`src/rtl/common_types_pkg.sv`:
```
`default_nettype none
// ============================================================================
//  Module   : common_types_pkg
//  Purpose  : Shared types for the memory subsystem: SRAM handshake status,
//             arbiter FSM states and arbiter port identifiers.
//  Revision : 1.0 - initial release with ram_arbiter types
// ============================================================================
package common_types_pkg;

  // Status reported by the SRAM and forwarded to each requester
  typedef enum logic [1:0] {
    RAM_IDLE = 2'd0,
    RAM_WAIT = 2'd1,
    RAM_DONE = 2'd2
  } ram_state_t;

  // Arbiter FSM: idle, or which port currently owns the SRAM
  typedef enum logic [1:0] {
    ARB_IDLE   = 2'd0,
    ARB_IGRANT = 2'd1,
    ARB_DGRANT = 2'd2
  } arb_state_t;

  // Requester identity, used for round-robin history
  typedef enum logic {
    ARB_INSTR = 1'b0,
    ARB_DATA  = 1'b1
  } arb_port_t;

  localparam int WEN_W = 4;

  // The port that should win a tie, given the last port that was granted
  function automatic arb_port_t other_port(input arb_port_t p);
    return (p == ARB_INSTR) ? ARB_DATA : ARB_INSTR;
  endfunction

endpackage : common_types_pkg
`default_nettype wire

```
`src/rtl/ram_arbiter.sv`:
```
`default_nettype none
// ============================================================================
//  Module   : ram_arbiter
//  Purpose  : Shares one single-port SRAM between instruction fetch and data
//             access. One owner at a time, grant held until RAM_DONE or the
//             owner withdraws; ties resolved round-robin. Counts wait cycles.
//  Revision : 1.0 - initial release
// ============================================================================
module ram_arbiter
  import common_types_pkg::*;
#(
  parameter int ADDR_W = 32,
  parameter int DATA_W = 32
) (
  input  logic              clk,
  input  logic              nrst,
  // instruction fetch port
  input  logic              i_ren,
  input  logic [ADDR_W-1:0] i_addr,
  output logic [DATA_W-1:0] i_load,
  output ram_state_t        i_state,
  // data access port
  input  logic              d_ren,
  input  logic [WEN_W-1:0]  d_wen,
  input  logic [ADDR_W-1:0] d_addr,
  input  logic [DATA_W-1:0] d_store,
  output logic [DATA_W-1:0] d_load,
  output ram_state_t        d_state,
  // SRAM side
  output logic              m_ren,
  output logic [WEN_W-1:0]  m_wen,
  output logic [ADDR_W-1:0] m_addr,
  output logic [DATA_W-1:0] m_store,
  input  logic [DATA_W-1:0] m_load,
  input  ram_state_t        m_state,
  // performance counter
  output logic [31:0]       conflict_cnt
);

  logic       w_i_req;
  logic       w_d_req;
  logic       w_win_valid;
  arb_port_t  w_winner;
  logic       w_drive_i;
  logic       w_drive_d;
  logic       w_waiting;

  arb_state_t r_state;
  arb_port_t  r_last_grant;
  logic [31:0] r_conflict_cnt;

  assign w_i_req = i_ren;
  assign w_d_req = d_ren | (|d_wen);

  // Read data is shared; only the owner's status says whether it is valid
  assign i_load = m_load;
  assign d_load = m_load;

  assign conflict_cnt = r_conflict_cnt;

  // Round-robin winner for the idle state: sole requester, else the port not granted last
  always_comb begin
    w_win_valid = w_i_req | w_d_req;
    w_winner    = ARB_INSTR;
    if (w_i_req && w_d_req) begin
      w_winner = other_port(r_last_grant);
    end else if (w_d_req) begin
      w_winner = ARB_DATA;
    end
  end

  // Decide which port drives the SRAM this cycle; an owner that drops its request drives nothing
  always_comb begin
    w_drive_i = 1'b0;
    w_drive_d = 1'b0;
    if (nrst) begin
      unique case (r_state)
        ARB_IDLE: begin
          w_drive_i = w_win_valid && (w_winner == ARB_INSTR);
          w_drive_d = w_win_valid && (w_winner == ARB_DATA);
        end
        ARB_IGRANT: w_drive_i = w_i_req;
        ARB_DGRANT: w_drive_d = w_d_req;
        default: begin
          w_drive_i = 1'b0;
          w_drive_d = 1'b0;
        end
      endcase
    end
  end

  // Steer the driving port onto the SRAM; m_state never feeds this path
  always_comb begin
    m_ren   = 1'b0;
    m_wen   = '0;
    m_addr  = '0;
    m_store = '0;
    if (w_drive_i) begin
      m_ren  = i_ren;
      m_addr = i_addr;
    end else if (w_drive_d) begin
      m_ren   = d_ren;
      m_wen   = d_wen;
      m_addr  = d_addr;
      m_store = d_store;
    end
  end

  // Per-port status: owner mirrors the SRAM, any other requester is told to wait
  always_comb begin
    i_state = RAM_IDLE;
    d_state = RAM_IDLE;
    if (nrst) begin
      unique case (r_state)
        ARB_IGRANT: begin
          i_state = w_i_req ? m_state  : RAM_IDLE;
          d_state = w_d_req ? RAM_WAIT : RAM_IDLE;
        end
        ARB_DGRANT: begin
          i_state = w_i_req ? RAM_WAIT : RAM_IDLE;
          d_state = w_d_req ? m_state  : RAM_IDLE;
        end
        default: begin
          i_state = w_i_req ? RAM_WAIT : RAM_IDLE;
          d_state = w_d_req ? RAM_WAIT : RAM_IDLE;
        end
      endcase
    end
  end

  // Grant FSM: take a winner from idle, release on completion or withdrawal
  always_ff @(posedge clk) begin
    if (!nrst) begin
      r_state      <= ARB_IDLE;
      r_last_grant <= ARB_INSTR;
    end else begin
      unique case (r_state)
        ARB_IDLE: begin
          if (w_win_valid) begin
            r_state      <= (w_winner == ARB_INSTR) ? ARB_IGRANT : ARB_DGRANT;
            r_last_grant <= w_winner;
          end
        end
        ARB_IGRANT: begin
          if (!w_i_req || (m_state == RAM_DONE)) begin
            r_state <= ARB_IDLE;
          end
        end
        ARB_DGRANT: begin
          if (!w_d_req || (m_state == RAM_DONE)) begin
            r_state <= ARB_IDLE;
          end
        end
        default: r_state <= ARB_IDLE;
      endcase
    end
  end

  // At most one port can be waiting in a given cycle, so a single increment suffices
  assign w_waiting = (w_i_req & ~w_drive_i) | (w_d_req & ~w_drive_d);

  // Saturating count of cycles in which a requester was held off
  always_ff @(posedge clk) begin
    if (!nrst) begin
      r_conflict_cnt <= '0;
    end else if (w_waiting && (r_conflict_cnt != 32'hFFFF_FFFF)) begin
      r_conflict_cnt <= r_conflict_cnt + 32'd1;
    end
  end

endmodule : ram_arbiter
`default_nettype wire

```
`config.mk`:
```
export PLATFORM = asap7
export DESIGN_NAME = ram_arbiter
export DESIGN_NICKNAME = d
export VERILOG_FILES = /design/src/rtl/common_types_pkg.sv /design/src/rtl/ram_arbiter.sv
export SDC_FILE = /design/constraint.sdc
export NUM_CORES = 1
export LEC_CHECK = 0
export ABC_AREA = 1
export BUFFER_PORTS_ARGS = -buffer_cell BUFx2_ASAP7_75t_R
export CORE_MARGIN = 0.5
export CORE_UTILIZATION = 47
export CORNER = WC
export CTS_CLUSTER_DIAMETER = 10
export CTS_CLUSTER_SIZE = 25
export DETAILED_ROUTE_END_ITERATION = 10
export PLACE_DENSITY = 0.9
export SYNTH_ARGS = -nofsm -noshare
export SYNTH_HDL_FRONTEND = slang
export SYNTH_SLANG_ARGS = --single-unit
```
`constraint.sdc`:
```
# times in ps, capacitances in fF
create_clock -name clk -period 1240 [get_ports clk]
set_input_delay 124 -clock clk [delete_from_list [all_inputs] [get_ports clk]]
set_output_delay 124 -clock clk [all_outputs]
set_load 2 [all_outputs]
```
==> out/qor.yml <==
cts_tree: "built"
synthDistinctLibCells: 25
wl_m4_microns: 221
finalWorstSetupSlack_ps: 483
post-route-period-util_pct: 61.1
post-cts-setup-buffers: 0
critical_path_arrival_ps: 828
worst_hold_end: "conflict_cnt[27]"
routedWlPerCell_microns: 2.09
syn-instance-count: 520
placement.cell_area_sq_um: 62.8
detailedPlacementHpwl_microns: 1180
floorplan.io_pins: 307
postRouteWirelength_microns: 1450
synthToLayoutAreaGrowth_pct: 17.5
pin_count_of_the_biggest_net_entering_global_routing: 59
ff2ff_path_depth: 11
initial_core_util_pct: 48.1
r2r_start: "r_last_grant"
first_pass_grt_wire_length_microns: 2210
finalWeightedCongestion: 0.630
routed-wl-m3_microns: 652
worst_slew_pin_slew_ps: 282
reg2reg_slack_ps: 496
cts.path.max_buffers: 2
cts_root_buf: "BUFx4"
critical_path_required_ps: 1310
layout_commonest_cell: "BUFx2"
hold_path_depth: 3
synth_warnings: 1
ir_worst_vdd_v: 0.000694
portion_of_synthesized_cell_area_occupied_by_the_leading_cell_type_pct: 18.8
timing.final.crit_period_ps: 757
synthSimpleGateAreaFrac_pct: 30.1
route.detailed.vias_per_inst: 7.04
die_footprint_sq_um: 138
via_count_of_the_first_global_routing_pass: 4745
worst_skew_pair.late_latency_ps: 80
fraction_of_final_layout_cells_with_drive_strength_greater_than_1_pct: 43.8
total_of_buffers_placed_on_input_and_output_ports: 210
die_w_microns: 11.7
maxClockFrequency_mhz: 1320
max_cap_viol_count: 0
seq_total_area_yosys_pct: 18.8
max_stage_delay_ps: 143
synth_comb_area_leader: "simple AND/OR/NAND/NOR gates"
power_per_cell_area_nw_per_um2: 1770
n_fill_cell: 577
hold_viol: 0
syn_area_per_cell_sq_um: 0.104
cts.clk_slew.worst_paths_ps: 33
grt_overflow: 0
seq_cells_post_synth: 35
drt_pass_1_iters: 4
cts-buffers-inserted: 5
synth_xor_area_share_pct: 5.63
post_synth_main_area_contributors: "DFFHQNx1 (19%), BUFx2 (16%), NOR2x1 (10%)"
setup_repair_after_global_routing_missed_its_margin: "no"
timing_worst_setup_path_type: "in -> reg"
cp_max_fo: 33
final_cell_mix: "BUFx2 (213), NOR2x1 (62), AND3x1 (50), INVx1 (47), OAI21x1 (38)"
final_cell_count_without_fillers: 695
synth-adder-area-share_pct: 0
min_from: "conflict_cnt[27]"
antenna-diode-count: 0
final-setup-viol-count: 0
crit_chain: "BUFx2, INVx2, NOR2x1, INVx1, OAI21x1, OAI21x1, BUFx2, AOI21x1, AOI21x1, BUFx2, NOR2x2, NAND2x1, AOI21x1"
worstSetupStartpointType: "primary input"
mappedNetlistArea_sq_um: 54.2
drc: 0
hold_path.class: "reg -> reg"
worstSetupEndpointType: "flop"
remaining_antenna_violation_count: 0
final-max-slew-violation-count: 0
fin_tns_setup_ps: 0
cts.sinks: 35
rr_endpoint: "conflict_cnt[15]"
synth_nets: 658
synth_top_area_cell: "DFFHQNx1"
clock_tree.htree_level_count: 2
core-area_sq_um: 113
pre_cts_slack_ps: 405
routedLengthm2_microns: 451
design.final.nets: 754
slew-limit-headroom_pct: 11.8
synth-compound-area-share_pct: 23.9
p_leak_nw: 802
die-height_microns: 11.7
cts_resizes: 0
hold_buffers: 0
stdcell_area_sq_um: 63.6
final_core_util_pct: 56.5
timing.critical_path.slowest_stage_cell: "NOR2x2"
outcome: "completed"
dr.first_iter.drc_count: 66
routed-via-count: 4892
rows: 39
placed_cells: 687
grt_util_all_layers_pct: 12.5
timing.clock.skew_ps: 4.71
-- where the power goes --
part           leakage, nW  total (mW)  internal [mW]  switching, mW
clock network         13.0      0.0176        0.00859        0.00897
registers             92.0      0.0333         0.0306        0.00270
logic                  697      0.0616         0.0263         0.0345
total                  802       0.112         0.0655         0.0462
-- cells by family (layout without fill, tap and decap cells) --
logic type,count (synthesis),in the layout
AO/OA/AOI/OAI,113,113
flip-flops,35,35
AND/OR/NAND/NOR,175,175
buffers and inverters,178,275
XOR/XNOR,19,19
-- per-layer routing --
metal	share of wire, %	up-vias	track usage, %
M1	-	1819	-
M2	31	2398	25.0
M3	45	436	24.1
M4	15	220	5.59
M5	8.6	19	6.41
M6	0.14	0	0.239
M7	0	-	0
-- state kept, by name, indices dropped and copies added, names as in the netlist --
register,flops
conflict_cnt,32
r_last_grant,1
r_state,2
-- per-stage QoR --
step                power (mW)  hold WS [ps]
global route             0.116           112
floorplan               0.0855          99.3
CTS                      0.112           106
global placement        0.0946           102
detailed placement      0.0957           106
finish                   0.112           105
-- worst max path at each step --
stage                            end  slack, ps  startpoint
floorplan                 m_addr[22]        660    d_wen[2]
global placement     conflict_cnt[5]        432       i_ren
detailed placement   conflict_cnt[6]        405       i_ren
CTS                  conflict_cnt[6]        487       i_ren
global route         conflict_cnt[6]        451       i_ren
finish              conflict_cnt[15]        483       i_ren
-- Yosys cell counts --
master and count:
AND2x2 11, AND3x1 50, AND4x1 2, AO21x1 6, AO32x1 32, AOI21x1 29, AOI22x1 1, BUFx2 122
BUFx3 1, BUFx4f 1, BUFx6f 1, DFFHQNx1 35, INVx1 48, INVx2 5, NAND2x1 33, NAND3x1 8
NOR2x1 62, NOR2x2 4, NOR3x1 2, OA211x2 2, OA21x2 5, OAI21x1 38, OR2x2 1, OR3x1 2
XOR2x2 19
-- worst max-delay path: cells and delay by family --
kind	cells	cell delay (ps)
buf+inv	5	308
compound gates	5	164
simple gates	3	222
-- cell type report --
class	count	area, sq um	share of cell area, %
tap	78	2.27	3.57
multi-input combinational	307	32.3	50.8
clock buffer	8	0.816	1.28
sequential	35	10.2	16.0
inverter	53	2.41	3.78
timing repair buffer	214	15.6	24.6
No activity file was read; power rests on OpenSTA's default activity.
